===== src/rtl/stopwatch_ctrl.sv =====
// stopwatch_ctrl
// Front-end control stage for the stopwatch digit counter chain.
// It conditions the raw buttons and the direction switch, runs the
// IDLE/RUN/PAUSE/DONE state machine, divides clk down to the count tick,
// and drives the digit chain's control inputs.
//
// Configuration macro: STOPWATCH_AUTOSTOP_EN
//   Defined   - a countdown that reaches zero on a tick stops in DONE.
//   Undefined - cnt_zero is ignored, DONE is unreachable, done is tied 0.
//
// Parameters
//   CLK_HZ          input clock frequency
//   TICK_HZ         count tick rate; DIV = CLK_HZ/TICK_HZ must be >= 2
//   DEBOUNCE_CYCLES consecutive stable samples to accept a level (>= 2)
//
// Ports
//   clk        system clock
//   clr        asynchronous active-high reset
//   btn_start  raw start/stop button (async)
//   btn_lap    raw lap button (async)
//   btn_reset  raw reset button (async)
//   sw_dir     direction switch, 1 = up, 0 = down (async)
//   cnt_zero   all counter digits are zero
//   cnt_en     one-cycle count strobe at TICK_HZ while running
//   dir        count direction to the digit chain
//   lap_press  lap request level to the digit chain
//   cnt_clr    one-cycle synchronous clear pulse to the digit chain
//   lap_hold   display frozen on the lap value
//   done       countdown finished
//   state      00 IDLE, 01 RUN, 10 PAUSE, 11 DONE
module stopwatch_ctrl #(
    parameter int CLK_HZ          = 100_000_000,
    parameter int TICK_HZ         = 100,
    parameter int DEBOUNCE_CYCLES = 1_000_000
) (
    input  logic       clk,
    input  logic       clr,
    input  logic       btn_start,
    input  logic       btn_lap,
    input  logic       btn_reset,
    input  logic       sw_dir,
    input  logic       cnt_zero,
    output logic       cnt_en,
    output logic       dir,
    output logic       lap_press,
    output logic       cnt_clr,
    output logic       lap_hold,
    output logic       done,
    output logic [1:0] state
);

    localparam int DIV  = CLK_HZ / TICK_HZ;
    localparam int PW   = $clog2(DIV);
    localparam int DW   = $clog2(DEBOUNCE_CYCLES);
    localparam logic [PW-1:0] DIV_LAST = PW'(DIV - 1);
    localparam logic [DW-1:0] DB_LAST  = DW'(DEBOUNCE_CYCLES - 1);

`ifdef STOPWATCH_AUTOSTOP_EN
    localparam logic AUTOSTOP = 1'b1;
`else
    localparam logic AUTOSTOP = 1'b0;
`endif

    typedef enum logic [1:0] {
        IDLE  = 2'b00,
        RUN   = 2'b01,
        PAUSE = 2'b10,
        DONE  = 2'b11
    } fsm_t;

    // Bit order of the conditioned inputs: {sw_dir, btn_reset, btn_lap, btn_start}
    logic [3:0]    raw;
    logic [3:0]    sync1;
    logic [3:0]    sync2;
    logic [3:0]    level;
    logic [DW-1:0] db_cnt [4];
    logic [2:0]    btn_prev;
    logic [2:0]    press;

    fsm_t          fsm;
    logic [PW-1:0] presc;
    logic          lap_q;
    logic          clr_q;
    logic          dir_q;

    logic start_ev;
    logic lap_ev;
    logic reset_ev;
    logic start_act;
    logic lap_act;
    logic tick_due;
    logic count_end;

    assign raw = {sw_dir, btn_reset, btn_lap, btn_start};

    // Two-flop synchronisers for every asynchronous input.
    always_ff @(posedge clk or posedge clr) begin
        if (clr) begin
            sync1 <= '0;
            sync2 <= '0;
        end else begin
            sync1 <= raw;
            sync2 <= sync1;
        end
    end

    // Debounce: count consecutive samples that disagree with the accepted
    // level; any agreeing sample restarts the count. The switch level resets
    // to 1 so dir does not dip to 0 right after reset while the switch is up.
    always_ff @(posedge clk or posedge clr) begin
        if (clr) begin
            level    <= 4'b1000;
            btn_prev <= '0;
            for (int i = 0; i < 4; i++) begin
                db_cnt[i] <= '0;
            end
        end else begin
            btn_prev <= level[2:0];
            for (int i = 0; i < 4; i++) begin
                if (sync2[i] != level[i]) begin
                    if (db_cnt[i] == DB_LAST) begin
                        level[i]  <= sync2[i];
                        db_cnt[i] <= '0;
                    end else begin
                        db_cnt[i] <= db_cnt[i] + 1'b1;
                    end
                end else begin
                    db_cnt[i] <= '0;
                end
            end
        end
    end

    // Press events are single-cycle pulses on a rising debounced level.
    // Priority reset > start > lap drops the lower events of a shared cycle.
    assign press     = level[2:0] & ~btn_prev;
    assign start_ev  = press[0];
    assign lap_ev    = press[1];
    assign reset_ev  = press[2];
    assign start_act = start_ev & ~reset_ev;
    assign lap_act   = lap_ev & ~start_ev & ~reset_ev;

    // A tick is due on the last prescaler count while running. A countdown
    // that is already at zero ends here instead of issuing that tick.
    assign tick_due  = (fsm == RUN) && (presc == DIV_LAST);
    assign count_end = AUTOSTOP & tick_due & ~dir_q & cnt_zero;

    // Main state machine together with prescaler, lap hold, clear pulse and
    // direction latch; dir only follows the switch while idle.
    always_ff @(posedge clk or posedge clr) begin
        if (clr) begin
            fsm   <= IDLE;
            presc <= '0;
            lap_q <= 1'b0;
            clr_q <= 1'b0;
            dir_q <= 1'b1;
        end else begin
            clr_q <= 1'b0;
            if (fsm == IDLE) begin
                dir_q <= level[3];
            end
            case (fsm)
                IDLE: begin
                    presc <= '0;
                    if (reset_ev) begin
                        clr_q <= 1'b1;
                    end else if (start_act) begin
                        fsm <= RUN;
                    end
                end
                RUN: begin
                    presc <= (presc == DIV_LAST) ? '0 : presc + 1'b1;
                    if (count_end) begin
                        fsm <= DONE;
                    end else if (start_act) begin
                        fsm <= PAUSE;
                    end else if (lap_act) begin
                        lap_q <= ~lap_q;
                    end
                end
                PAUSE: begin
                    if (reset_ev) begin
                        fsm   <= IDLE;
                        presc <= '0;
                        lap_q <= 1'b0;
                        clr_q <= 1'b1;
                    end else if (start_act) begin
                        fsm <= RUN;
                    end else if (lap_act) begin
                        lap_q <= 1'b0;
                    end
                end
                DONE: begin
                    if (reset_ev) begin
                        fsm   <= IDLE;
                        presc <= '0;
                        lap_q <= 1'b0;
                        clr_q <= 1'b1;
                    end
                end
                default: fsm <= IDLE;
            endcase
        end
    end

    assign cnt_en    = tick_due & ~count_end;
    assign dir       = dir_q;
    assign lap_hold  = lap_q;
    assign lap_press = lap_q;
    assign cnt_clr   = clr_q;
    assign done      = AUTOSTOP & (fsm == DONE);
    assign state     = fsm;

endmodule


===== config.mk =====
export PLATFORM = asap7
export DESIGN_NAME = stopwatch_ctrl
export DESIGN_NICKNAME = d
export VERILOG_FILES = /design/src/rtl/stopwatch_ctrl.sv
export SDC_FILE = /design/constraint.sdc
export NUM_CORES = 1
export LEC_CHECK = 0
export BUFFER_PORTS_ARGS = -buffer_cell BUFx2_ASAP7_75t_R
export CORE_ASPECT_RATIO = 0.6
export CORE_MARGIN = 1.5
export CORE_UTILIZATION = 55
export CORNER = BC
export DETAILED_ROUTE_END_ITERATION = 6
export PLACE_DENSITY = 0.76
export SYNTH_ARGS = -nofsm -noshare
export SYNTH_HDL_FRONTEND = slang
export SYNTH_SLANG_ARGS = --single-unit

===== constraint.sdc =====
# times in ps, capacitances in fF
create_clock -name clk -period 480 [get_ports clk]
set_input_delay 96 -clock clk [delete_from_list [all_inputs] [get_ports clk]]
set_output_delay 96 -clock clk [all_outputs]
set_load 1 [all_outputs]

# Word-level counts from Yosys, hierarchy flattened
# Index checks and enable logic that the tools add are counted.
[totals]
ff_bits = 120
out_inout_bits = 8
wordCells = 86
[classes]
n_addsub = 5
eq_ne = 20
muxes = 26
bitwise_logic = 8
reduce_logical = 11
[ops]
columns = ["operator", "n"]
rows = [
  ["two-way mux 20 bit", 10],
  ["adder 20 x 1 -> 20 bit, second input constant", 5],
  ["== test 20 bit, second input constant", 5],
  ["case mux 20 bit (3 select lines)", 1],
  ["two-way mux 2 bit", 5],
  ["!= test 2 bit, second input constant", 5],
  ["two-way mux 1 bit", 8],
  ["case mux 2 bit (4 select lines)", 1],
  ["AND reduction 2 bit", 4],
  ["!= test 3 bit, second input constant", 2],
  ["AND reduction 6 bit", 1],
  ["== test 2 bit, second input constant", 2],
  ["!= test 1 bit", 4],
  ["bitwise AND 1 bit", 3],
  ["bitwise AND 3 bit", 1],
  ["inverter 1 bit", 3],
  ["inverter 3 bit", 1],
  ["case mux 1 bit (3 select lines)", 1],
  ["AND reduction 3 bit", 1],
  ["nonzero test 3 bit", 1],
  ["OR reduction 3 bit", 1],
  ["== test 2 x 1 -> 1 bit, second input constant", 1],
  ["logical NOT 2 bit", 1],
  ["!= test 2 x 1 -> 1 bit, second input constant", 1],
  ["other kinds (2)", 2],
]

# Depth between registers and ports, before layout
# Gate-level depths: netlist (run 1).
[logic_depth]
word_depth = 9
depth_mapped = 8
depth_no_buf = 5

# Least setup slack after synthesis (run 1)
# OpenSTA, ideal clock, no wires.
[synth_timing]
path_type = "register to output"
startpoint = "reg presc[1]"
endpoint = "out cnt_en"
t_arrival_ps = 157.1
required_ps = 384.0
setup_slack_ps = 226.9
path_stages_with_launch = 6
n_path_buf = 1
path_cell_list = "DFFASRHQNx1 -> OR4x1 -> BUFx3 -> OR3x1 -> OR3x1 -> NOR2x1"
[synth_via]
elab_chain_cells = 2
[synth_lines]
columns = ["element", "line_no", "text"]
rows = [
  ["start, declared", "81", "logic [PW-1:0] presc;"],
  ["start signal, assigned", "172", "presc <= (presc == DIV_LAST) ? '0 : presc + 1'b1;"],
  ["== test 20 bit", "145", "assign tick_due = (fsm == RUN) && (presc == DIV_LAST);"],
  ["logical AND 1 bit", "145", ""],
  ["end, declared", "43", "output logic cnt_en,"],
]
# No other way between the ends.

# Worst setup path after layout (run 1)
[layout_timing]
startpoint = "reg presc[0]"
endpoint = "out cnt_en"
# Same word-level chain as after synthesis.

==> summary.log, run 1 <==
[layout] Filler cells 738
[setup_path] highest net fanout along the worst path 9
[placement] Final HPWL DP 968 um
[floorplan] width of the chip 19.2 um
[pwr] part of the power in registers 33.5%
[grt] wire length of the first global-routing pass 2.38 mm
[pwr] combinational fraction of design power 4.7%
[setup_path] path type of the worst setup path reg -> out
[grt] GR Util All Layers 7.25%
[timing] total setup violations reported at the end of the flow 0
[synth] sequential cell area fraction in the yosys report 52.4%
[placement] Placed Instances 747
[clocking] insertion delay to the later sink of the worst-skew pair 62 ps
[placement] IO buf count 12
[grt] M3 Resource Use GR 13.1%
[route] mean number of vias per cell 7.33
[layout] flip-flop and latch area 45.5 um2
[pwr] reported net switching power 0.205 mW
[clocking] buffers from clock root to sink, at most 2
[route] DR pass1 iterations 4
[clocking] master cell of the clock root buffer BUFx4_ASAP7_75t_R
[placement] global placer's final weighted congestion 0.548
[layout] final net count 703
[run_status] status finished clean
[grt] gr ovfl total 0
[min_path] path type of the worst min-delay path reg -> reg
[job] max-cap violations 0
[setup_path] slowest stage cell on the critical path DFFASRHQNx1_ASAP7_75t_R
[floorplan] Core Area 153 um2
[route] final routed wire length divided by cell count 1.80 um
[floorplan] y dimension of the die 12.7 um
[grt] global-route track usage on M4 2.57%
[route] Antenna Nets Post-Route 0
[layout] most frequent cells in the layout 120 x DFFASRHQNx1_ASAP7_75t_R, 120 x TIEHIx1_ASAP7_75t_R, 60 x NAND2x1_ASAP7_75t_R
[pwr] switching power share of the total 30.5%
[grt] number of global-route vias before repair 5059
[setup_path] minimum setup slack among reg-to-reg paths 219 ps
[layout] non-filler instance count after layout 779
[synth] library cells used by synthesis 34
[floorplan] initial standard-cell utilization of the core 56.7%
[grt] M2 track demand over resource in global routing 18.4%
[floorplan] number of placement rows 35
[clocking] Sink Count 120
[route] detailed-route DRC error count 0
[clocking] hold-fix buffers at CTS 0
[synth] Avg Synthesized Cell Area 0.153 um2
[synth] count of mapped cells out of synthesis 566
[timing] worst hold-check slack 31.5 ps
[pwr] part of the power in the clock network 61.7%
[pwr] maximum VDD drop 3310 uV
[synth] flip-flop and latch count after synthesis 120
[clocking] number of levels in the clock H-tree 4
[clocking] post-cts resize count 0
[pwr] Static Leakage 45.4 nW
[grt] grt peak-use layer M2
[setup_path] CP Capture Type output port
[synth] Ys Warns 1
[clocking] clock-pin slew reported for the worst setup and hold paths after clock tree synthesis 11 ps
[timing] post-route minimum period 351 ps
[timing] Final Hold Vio Count 0
[timing] RSZ-0062 raised after global routing false
[floorplan] Die ar. 245 um2
[clocking] TritonCTS clock tree built
[clocking] number of buffers added by the clock tree synthesis step 17
[placement] pre-CTS worst setup slack 194 ps
[setup_path] required time at the worst-slack endpoint 384 ps
[setup_path] critical path data arrival time 255 ps
[layout] diode count 0
[setup_path] peak per-stage delay on the critical path 64 ps
[timing] highest achievable clock rate 2850 MHz
[layout] synth-to-layout area growth 13.4%
[synth] mapped cell area 86.8 um2
[timing] setup tns final 0 ps
[timing] Worst Skew 4.19 ps
[setup_path] cell-by-cell trace of the critical path OR4x1 > OR3x1 > OR3x1 > NOR2x1 > BUFx2
[timing] Slew Limit Headroom 51.8%
[setup_path] nature of the critical path startpoint flip-flop
[pwr] internal power component 0.467 mW
[pwr] power per cell area 6820 nW/um2
[setup_path] cell repeated most along the worst path OR3x1_ASAP7_75t_R
[route] overall routed net length 1.40 mm
[timing] portion of the clock cycle consumed by the worst path in the final layout 73.2%
[timing] Final Worst Setup Slack 129 ps
[clocking] post-CTS setup repair buffer count 0
[route] Via Count 5708
[route] DRC violation total after the first TritonRoute iteration 243
[grt] largest net degree at the start of global routing 54
[timing] final-report max-slew violation count 0
[floorplan] number of I/O pins 15
[layout] proportion of layout cells with a drive suffix above 1 20.3%
[timing] worst slew pin tran 154 ps
[layout] multi-input gate area in the final layout 37.6 um2
[pwr] post-layout power 0.672 mW
-- critical path, delay by kind of cell, from the launching register on --
kind	cells	cell delay, ps
simple gates	4	113
flops	1	64
buf+inv	1	16
-- power groups by stage --
stage,Combinational (mW),Sequential [mW],Clock (mW)
after CTS,0.0317,0.225,0.418
final,0.0319,0.225,0.415
after detailed placement,0.0316,0.230,0
after global routing,0.0342,0.225,0.432
after global placement,0.0313,0.230,0
after floorplan,0.0282,0.230,0
-- layer usage --
layer | share of wire, % | vias up | wire length, um
M1 | - | 2105 | -
M2 | 42 | 3246 | 589
M3 | 47 | 325 | 660
M4 | 9.3 | 32 | 130
M5 | 1.6 | 0 | 23
M6 | 0 | 0 | 0
M7 | 0 | - | 0
-- Yosys cell counts --
| library cell | instances | area (um2) |
|---|---|---|
| AND2x2_ASAP7_75t_R | 25 | 2.19 |
| AND3x1_ASAP7_75t_R | 59 | 5.16 |
| AND3x2_ASAP7_75t_R | 1 | 0.102 |
| AND4x1_ASAP7_75t_R | 10 | 1.02 |
| AND5x1_ASAP7_75t_R | 6 | 0.700 |
| AO21x1_ASAP7_75t_R | 23 | 2.01 |
| AO221x1_ASAP7_75t_R | 1 | 0.146 |
| AO32x1_ASAP7_75t_R | 3 | 0.350 |
| AOI211x1_ASAP7_75t_R | 1 | 0.175 |
| AOI21x1_ASAP7_75t_R | 1 | 0.117 |
| BUFx2_ASAP7_75t_R | 17 | 1.24 |
| BUFx3_ASAP7_75t_R | 3 | 0.262 |
| BUFx6f_ASAP7_75t_R | 2 | 0.292 |
| DFFASRHQNx1_ASAP7_75t_R | 120 | 45.5 |
| INVx1_ASAP7_75t_R | 42 | 1.84 |
| NAND2x1_ASAP7_75t_R | 60 | 5.25 |
| NOR2x1_ASAP7_75t_R | 23 | 2.01 |
| NOR3x1_ASAP7_75t_R | 1 | 0.160 |
| OA211x2_ASAP7_75t_R | 5 | 0.583 |
| OA21x2_ASAP7_75t_R | 16 | 1.63 |
| OA31x2_ASAP7_75t_R | 1 | 0.219 |
| OAI21x1_ASAP7_75t_R | 22 | 2.57 |
| OR2x2_ASAP7_75t_R | 19 | 1.66 |
| OR2x4_ASAP7_75t_R | 1 | 0.117 |
| OR3x1_ASAP7_75t_R | 36 | 3.15 |
| OR3x2_ASAP7_75t_R | 1 | 0.102 |
| OR3x4_ASAP7_75t_R | 3 | 0.394 |
| OR4x1_ASAP7_75t_R | 23 | 2.35 |
| OR4x2_ASAP7_75t_R | 4 | 0.467 |
| OR5x1_ASAP7_75t_R | 14 | 1.63 |
| TIEHIx1_ASAP7_75t_R | 1 | 0.0437 |
| TIELOx1_ASAP7_75t_R | 1 | 0.0437 |
| XNOR2x2_ASAP7_75t_R | 1 | 0.160 |
| XOR2x2_ASAP7_75t_R | 20 | 3.21 |
-- metrics by stage --
step,util [%],area (um2)
3_3_place_gp,61.0,93.4
6_report,64.4,98.5
4_1_cts,64.4,98.5
3_5_place_dp,61.0,93.4
2_1_floorplan,-,92.0
5_1_grt,64.4,98.5
-- final timing paths --
path                       depth (start not counted)              endpoint                 start
hold reg to reg                                    1    sync2[2]$_DFF_PP0_    sync1[2]$_DFF_PP0_
min in group asynchronous                          2  db_cnt[75]$_DFF_PP0_                   clr
max in group asynchronous                          3  db_cnt[67]$_DFF_PP0_                   clr
setup / recovery                                   5                cnt_en  presc[0]$_DFFE_PP0P_
hold / removal                                     1    sync2[2]$_DFF_PP0_    sync1[2]$_DFF_PP0_
setup reg to reg                                   5  db_cnt[39]$_DFF_PP0_  db_cnt[20]$_DFF_PP0_
-- area by class of cell --
class,count,area share [%]
flip-flops and latches,120,46.2
multi-input cells,380,38.2
tie cells,121,5.37
clock buffers,20,3.91
well taps,70,2.07
inverters,42,1.88
clock inverters,12,1.33
repair buffers,14,1.07
-- state kept, by name (all words and copies together), names as in the netlist --
register	flops
state	2
presc	20
level	4
dir	1
sync2	4
db_cnt	80
cnt_clr	1
sync1	4
lap_hold	1
btn_prev	3
-- logic make-up (layout without fill, tap and decap cells) --
group	after synthesis	in the layout	share of synthesized area [%]
AO/OA/AOI/OAI	73	73	8.98
XOR/XNOR	21	21	3.88
buffers and inverters	64	88	4.18
flip-flops	120	120	52.4
other	2	121	0.101
AND/OR/NAND/NOR	286	286	30.5
Note: power is estimated with default switching activity, not from simulation.
==> run 2: changes to the inputs <==
--- a/config.mk
+++ b/config.mk
@@ -5,6 +5,7 @@
 export SDC_FILE = /design/constraint.sdc
 export NUM_CORES = 1
 export LEC_CHECK = 0
+export ABC_AREA = 1
 export BUFFER_PORTS_ARGS = -buffer_cell BUFx2_ASAP7_75t_R
 export CORE_ASPECT_RATIO = 0.6
 export CORE_MARGIN = 1.5
==> constraint.sdc (replaced) <==
# times in ps, capacitances in fF
create_clock -name clk -period 370 [get_ports clk]
set_input_delay 74 -clock clk [delete_from_list [all_inputs] [get_ports clk]]
set_output_delay 74 -clock clk [all_outputs]
set_load 1 [all_outputs]
==> summary.log, run 2 <==
[timing] Worst Skew 3.45 ps
[setup_path] worst setup path endpoint cnt_en
[pwr] part of the power in registers 31.7%
[timing] worst slew pin tran 107 ps
[setup_path] highest net fanout along the worst path 15
[grt] wire length of the first global-routing pass 2.76 mm
[floorplan] width of the chip 20.9 um
[pwr] power per cell area 7720 nW/um2
[synth] leading register cell type out of synthesis DFFASRHQNx1_ASAP7_75t_R
[route] M4 WL 142 um
[setup_path] CP top delay family simple AND/OR/NAND/NOR gates
[layout] final core utilization 63.2%
[route] Antenna Nets Post-Route 0
[layout] multi-input gate area in the final layout 53.5 um2
[job] max-cap violations 0
[setup_path] R2R Path End presc[14]$_DFFE_PP0P_
[min_path] path type of the worst min-delay path in -> reg
[clocking] TritonCTS clock tree built
[run_status] status finished clean
[layout] Filler cells 995
[setup_path] required time at the worst-slack endpoint 296 ps
[synth] biggest area consumer among synthesized cells DFFASRHQNx1_ASAP7_75t_R
[pwr] reported net switching power 0.245 mW
[route] mean number of vias per cell 6.65
[floorplan] number of placement rows 39
[grt] number of global-route vias before repair 5795
[setup_path] slowest stage cell on the critical path DFFASRHQNx1_ASAP7_75t_R
[route] overall routed net length 1.65 mm
[floorplan] Die ar. 286 um2
[clocking] clock-pin slew reported for the worst setup and hold paths after clock tree synthesis 11 ps
[timing] Final Hold Vio Count 0
[setup_path] Critical path origin state[1]$_DFFE_PP0P_
[synth] count of mapped cells out of synthesis 766
[synth] most used standard cell by instance count after synthesis DFFASRHQNx1_ASAP7_75t_R
[layout] proportion of layout cells with a drive suffix above 1 16.9%
[layout] diode count 0
[pwr] combinational fraction of design power 5.0%
[floorplan] Core Area 188 um2
[route] DRC violation total after the first TritonRoute iteration 160
[clocking] number of levels in the clock H-tree 4
[route] DR pass1 iterations 3
[clocking] number of buffers added by the clock tree synthesis step 17
[layout] register with the most flip-flops db_cnt
[synth] library cells used by synthesis 35
[route] M3 wire length 708 um
[pwr] part of the power in the clock network 63.3%
[setup_path] RR Startpoint state[1]$_DFFE_PP0P_
[floorplan] initial standard-cell utilization of the core 56.2%
[pwr] maximum VDD drop 3720 uV
[synth] FFs w/ async S/R, synth 100%
[synth] top-area cell type share of the netlist area 43.1%
[timing] portion of the clock cycle consumed by the worst path in the final layout 79.3%
[clocking] master cell of the clock root buffer BUFx4_ASAP7_75t_R
[layout] max FFs per register 80
[synth] Post-synth top cells 120 x DFFASRHQNx1_ASAP7_75t_R, 107 x INVx1_ASAP7_75t_R, 104 x NOR2x1_ASAP7_75t_R
[placement] IO buf count 12
[grt] gr ovfl total 0
[placement] Final HPWL DP 1.22 mm
[pwr] switching power share of the total 26.7%
[setup_path] peak per-stage delay on the critical path 54 ps
[grt] GR Util All Layers 7.28%
[timing] total setup violations reported at the end of the flow 0
[synth] mapped cell area 105 um2
[grt] largest net degree at the start of global routing 48
[clocking] post-CTS setup repair buffer count 0
[timing] highest achievable clock rate 3410 MHz
[layout] flip-flop and latch area 45.5 um2
[setup_path] nature of the critical path startpoint flip-flop
[setup_path] minimum setup slack among reg-to-reg paths 155 ps
[timing] setup tns final 0 ps
[clocking] post-cts resize count 0
[timing] Slew Limit Headroom 66.7%
[floorplan] number of I/O pins 15
[setup_path] logic depth of the worst register-to-register path 6
[min_path] Cells on Worst Hold Path 1
[setup_path] cell-by-cell trace of the critical path INVx2 > NOR2x1 > AND3x1 > BUFx2
[synth] sequential cell area fraction in the yosys report 43.1%
[clocking] buffers from clock root to sink, at most 2
[route] Via Count 6630
[clocking] insertion delay to the later sink of the worst-skew pair 62 ps
[synth] Ys Warns 1
[synth] flip-flop and latch count after synthesis 120
[timing] post-route minimum period 294 ps
[pwr] Static Leakage 54.2 nW
[placement] global placer's final weighted congestion 0.557
[setup_path] critical path data arrival time 220 ps
[synth] top cells by area in the synthesized netlist DFFASRHQNx1_ASAP7_75t_R 43%, NOR2x1_ASAP7_75t_R 8.6%, NAND2x1_ASAP7_75t_R 7.8%
[route] final routed wire length divided by cell count 1.65 um
[route] detailed-route DRC error count 0
[floorplan] y dimension of the die 13.7 um
[clocking] Sink Count 120
[layout] registers with the most flip-flops db_cnt: 80 flops, presc: 20 flops
[timing] RSZ-0062 raised after global routing false
[timing] final-report max-slew violation count 0
[synth] Avg Synthesized Cell Area 0.138 um2
[route] M2 layer wirelength in the final routing 772 um
[setup_path] path type of the worst setup path reg -> out
[setup_path] number of buffer and inverter stages on the critical path 2
[layout] most frequent cells in the layout 120 x DFFASRHQNx1_ASAP7_75t_R, 120 x TIEHIx1_ASAP7_75t_R, 106 x INVx1_ASAP7_75t_R
[clocking] hold-fix buffers at CTS 0
[pwr] internal power component 0.671 mW
[setup_path] CP Capture Type output port
[layout] final net count 914
[layout] synth-to-layout area growth 12.5%
[setup_path] cell count along the critical path 4
==> run 2: cell count changes in the layout (fill, tap and decap cells not counted), moves of 11 or more <==
cell	delta
OR3x1_ASAP7_75t_R	-27
XOR2x2_ASAP7_75t_R	-12
NOR2x2_ASAP7_75t_R	+16
OR5x1_ASAP7_75t_R	-14
INVx1_ASAP7_75t_R	+65
AOI21x1_ASAP7_75t_R	+36
OR4x1_ASAP7_75t_R	-20
NAND2x1_ASAP7_75t_R	+34
NOR2x1_ASAP7_75t_R	+81
OR2x2_ASAP7_75t_R	-14
NAND3x1_ASAP7_75t_R	+30
NAND2x2_ASAP7_75t_R	+12
AO21x1_ASAP7_75t_R	+11
==> run 2: power groups by stage <==
stage | registers (mW) | logic [mW] | clock network, mW
floorplan | 0.296 | 0.0395 | 0
global route | 0.291 | 0.0489 | 0.603
CTS | 0.291 | 0.0452 | 0.585
finish | 0.291 | 0.0454 | 0.580
global placement | 0.297 | 0.0449 | 0
detailed placement | 0.297 | 0.0451 | 0
==> run 2: logic make-up after synthesis <==
logic type	Yosys count	share of synthesized area, %
xor+xnor	14	2.13
simple gates	383	36.7
compound gates	116	11.9
buf+inv	131	6.04
other cells	2	0.0830
flops	120	43.1
==> run 2: final cells by class <==
cell class	count	area share, %
Timing Repair Buffer	14	0.935
Multi-Input combinational cell	513	45.1
Tap cell	78	1.92
Inverter	120	4.71
Clock inverter	5	0.307
Tie cell	121	4.46
Clock buffer	26	4.19
Sequential cell	120	38.4
==> run 2: worst min-delay path by stage <==
stage / startpoint / end
detailed placement: sync1[1]$_DFF_PP0_ / sync2[1]$_DFF_PP0_
global placement: sync1[0]$_DFF_PP0_ / sync2[0]$_DFF_PP0_
CTS: btn_reset / sync1[2]$_DFF_PP0_
floorplan: sync1[0]$_DFF_PP0_ / sync2[0]$_DFF_PP0_
global route: btn_start / sync1[0]$_DFF_PP0_
finish: sw_dir / sync1[3]$_DFF_PP0_
==> run 2: worst reg2reg max path, stage delays in order (launching register included) <==
cell and delay [ps]:
DFFASRHQNx1_ASAP7_75t_R 54, INVx2_ASAP7_75t_R 13, NOR2x1_ASAP7_75t_R 45, INVx2_ASAP7_75t_R 27, AOI21x1_ASAP7_75t_R 35, INVx2_ASAP7_75t_R 14
OAI21x1_ASAP7_75t_R 12
==> run 2: routing by layer <==
metal	track usage, %	share of wire [%]	vias up
M4	2.41	8.6	28
M1	-	-	2584
M7	0	0	-
M2	20.2	47	3723
M6	0	0	0
M3	12.0	43	295
M5	1.50	1.3	0
==> run 2: stage by stage <==
step           std cells  setup slack [ps]  cell area [um2]  power (mW)  hold slack (ps)
2_1_floorplan        885               137              111       0.336             30.8
3_3_place_gp         966               144              113       0.342             31.0
3_5_place_dp         966               144              113       0.342             31.9
4_1_cts              997              76.2              119       0.921             8.63
5_1_grt              997              66.8              119       0.942             6.76
6_report             997              76.4              119       0.916             10.4
==> run 3: changes to the inputs <==
==> constraint.sdc (replaced) <==
# times in ps, capacitances in fF
create_clock -name clk -period 300 [get_ports clk]
set_input_delay 60 -clock clk [delete_from_list [all_inputs] [get_ports clk]]
set_output_delay 60 -clock clk [all_outputs]
set_load 1 [all_outputs]
==> summary.log, run 3 (synthesis results as in run 2) <==
[pwr] maximum VDD drop 5130 uV
[timing] Final Worst Setup Slack 29.6 ps
[route] DRC violation total after the first TritonRoute iteration 156
[floorplan] number of placement rows 39
[route] Antenna Nets Post-Route 0
[run_status] status finished clean
[route] final routed wire length divided by cell count 1.65 um
[grt] wire length of the first global-routing pass 2.73 mm
[layout] proportion of layout cells with a drive suffix above 1 17.4%
[floorplan] Die ar. 286 um2
[placement] global placer's final weighted congestion 0.568
[clocking] Sink Count 120
[layout] diode count 0
[grt] M3 Resource Use GR 12.2%
[timing] final-report max-slew violation count 0
[grt] largest net degree at the start of global routing 52
[route] overall routed net length 1.65 mm
[layout] multi-input gate area in the final layout 53.5 um2
[clocking] number of levels in the clock H-tree 4
[layout] register with the most flip-flops db_cnt
[timing] highest achievable clock rate 3700 MHz
[timing] post-route minimum period 270 ps
[floorplan] number of I/O pins 15
[setup_path] required time at the worst-slack endpoint 240 ps
[pwr] post-layout power 1.12 mW
[timing] Final Hold Vio Count 0
[timing] portion of the clock cycle consumed by the worst path in the final layout 90.1%
[clocking] master cell of the clock root buffer BUFx4_ASAP7_75t_R
[layout] most frequent cells in the layout 120 x DFFASRHQNx1_ASAP7_75t_R, 120 x TIEHIx1_ASAP7_75t_R, 106 x INVx1_ASAP7_75t_R
[clocking] insertion delay to the later sink of the worst-skew pair 62 ps
[route] detailed-route DRC error count 0
[grt] M2 track demand over resource in global routing 20.0%
[layout] non-filler instance count after layout 1003
[grt] grt peak-use layer M2
[clocking] post-CTS setup repair buffer count 0
[floorplan] initial standard-cell utilization of the core 56.2%
[layout] Filler cells 1010
[timing] RSZ-0062 raised after global routing false
[setup_path] CP Capture Type output port
[placement] IO buf count 12
[grt] gr ovfl total 0
[timing] Worst Skew 4.04 ps
[timing] setup tns final 0 ps
[clocking] buffers from clock root to sink, at most 2
[clocking] number of buffers added by the clock tree synthesis step 17
[placement] Final HPWL DP 1.23 mm
[floorplan] Core Area 188 um2
[floorplan] width of the chip 20.9 um
[route] mean number of vias per cell 6.52
[clocking] clock-pin slew reported for the worst setup and hold paths after clock tree synthesis 11 ps
[setup_path] highest net fanout along the worst path 13
[timing] worst hold-check slack 7.78 ps
[min_path] path type of the worst min-delay path in -> reg
[pwr] power per cell area 9380 nW/um2
[grt] number of global-route vias before repair 5750
[floorplan] y dimension of the die 13.7 um
[layout] max FFs per register 80
[placement] Placed Instances 969
[clocking] post-cts resize count 0
[layout] registers with the most flip-flops db_cnt: 80 flops, presc: 20 flops
[route] DR pass1 iterations 4
[setup_path] path type of the worst setup path reg -> out
[layout] final net count 921
[timing] Slew Limit Headroom 59.6%
[layout] synth-to-layout area growth 12.8%
[timing] total setup violations reported at the end of the flow 0
[layout] flip-flop and latch area 45.5 um2
[setup_path] nature of the critical path startpoint flip-flop
[job] max-cap violations 0
[grt] global-route track usage on M4 2.45%
[route] Via Count 6543
[timing] worst slew pin tran 129 ps
[grt] GR Util All Layers 7.22%
[setup_path] critical path data arrival time 210 ps
[clocking] TritonCTS clock tree built
[placement] pre-CTS worst setup slack 95.7 ps
[pwr] Static Leakage 54.5 nW
-- run 3: worst paths after layout --
check	start	to	slack, ps	depth (start not counted)
max in group asynchronous	clr	presc[17]$_DFFE_PP0P_	206	3
min in group asynchronous	clr	sync1[3]$_DFF_PP0_	16	2
max	state[1]$_DFFE_PP0P_	cnt_en	30	5
min	btn_start	sync1[0]$_DFF_PP0_	8	2
max reg2reg	sync2[1]$_DFF_PP0_	db_cnt[59]$_DFF_PP0_	103	4
min reg2reg	sync1[0]$_DFF_PP0_	sync2[0]$_DFF_PP0_	31	1
-- run 3: final cells by class --
type / count / share of cell area [%]
clock buffer: 25 / 4.03
clock inverter: 5 / 0.331
inverter: 120 / 4.69
multi-input combinational: 513 / 45.0
sequential: 120 / 38.2
tap: 78 / 1.91
tie: 121 / 4.45
timing repair buffer: 21 / 1.40
-- run 3: metal layers --
| metal | vias to the layer above | routed length [um] |
|---|---|---|
| M2 | 3668 | 783 |
| M3 | 259 | 721 |
| M5 | 0 | 19 |
| M1 | 2597 | - |
| M7 | - | 0 |
| M6 | 0 | 0 |
| M4 | 19 | 126 |
-- run 3: worst max-delay path: stages (launching register included) --
cell,delay [ps]
DFFASRHQNx1_ASAP7_75t_R,54
INVx2_ASAP7_75t_R,14
NOR2x1_ASAP7_75t_R,17
BUFx3_ASAP7_75t_R,26
AND3x1_ASAP7_75t_R,21
BUFx2_ASAP7_75t_R,14
-- run 3: power breakdown --
| group | total [mW] | internal, mW | switching (mW) |
|---|---|---|---|
| clock network | 0.700 | 0.450 | 0.250 |
| registers | 0.358 | 0.351 | 0.00763 |
| logic | 0.0577 | 0.0135 | 0.0442 |
-- run 3: timing repair --
action	CTS	global route
hold buffers	4	0
setup endpoints to repair	0	0
endpoints found under the hold margin	4	0
-- run 3: metrics by stage --
stage | cell area [um2] | utilization [%]
final | 119 | 63.4
after detailed placement | 113 | 60.5
after floorplan | 111 | -
after global placement | 113 | 60.5
after global routing | 119 | 63.4
after CTS | 119 | 63.4
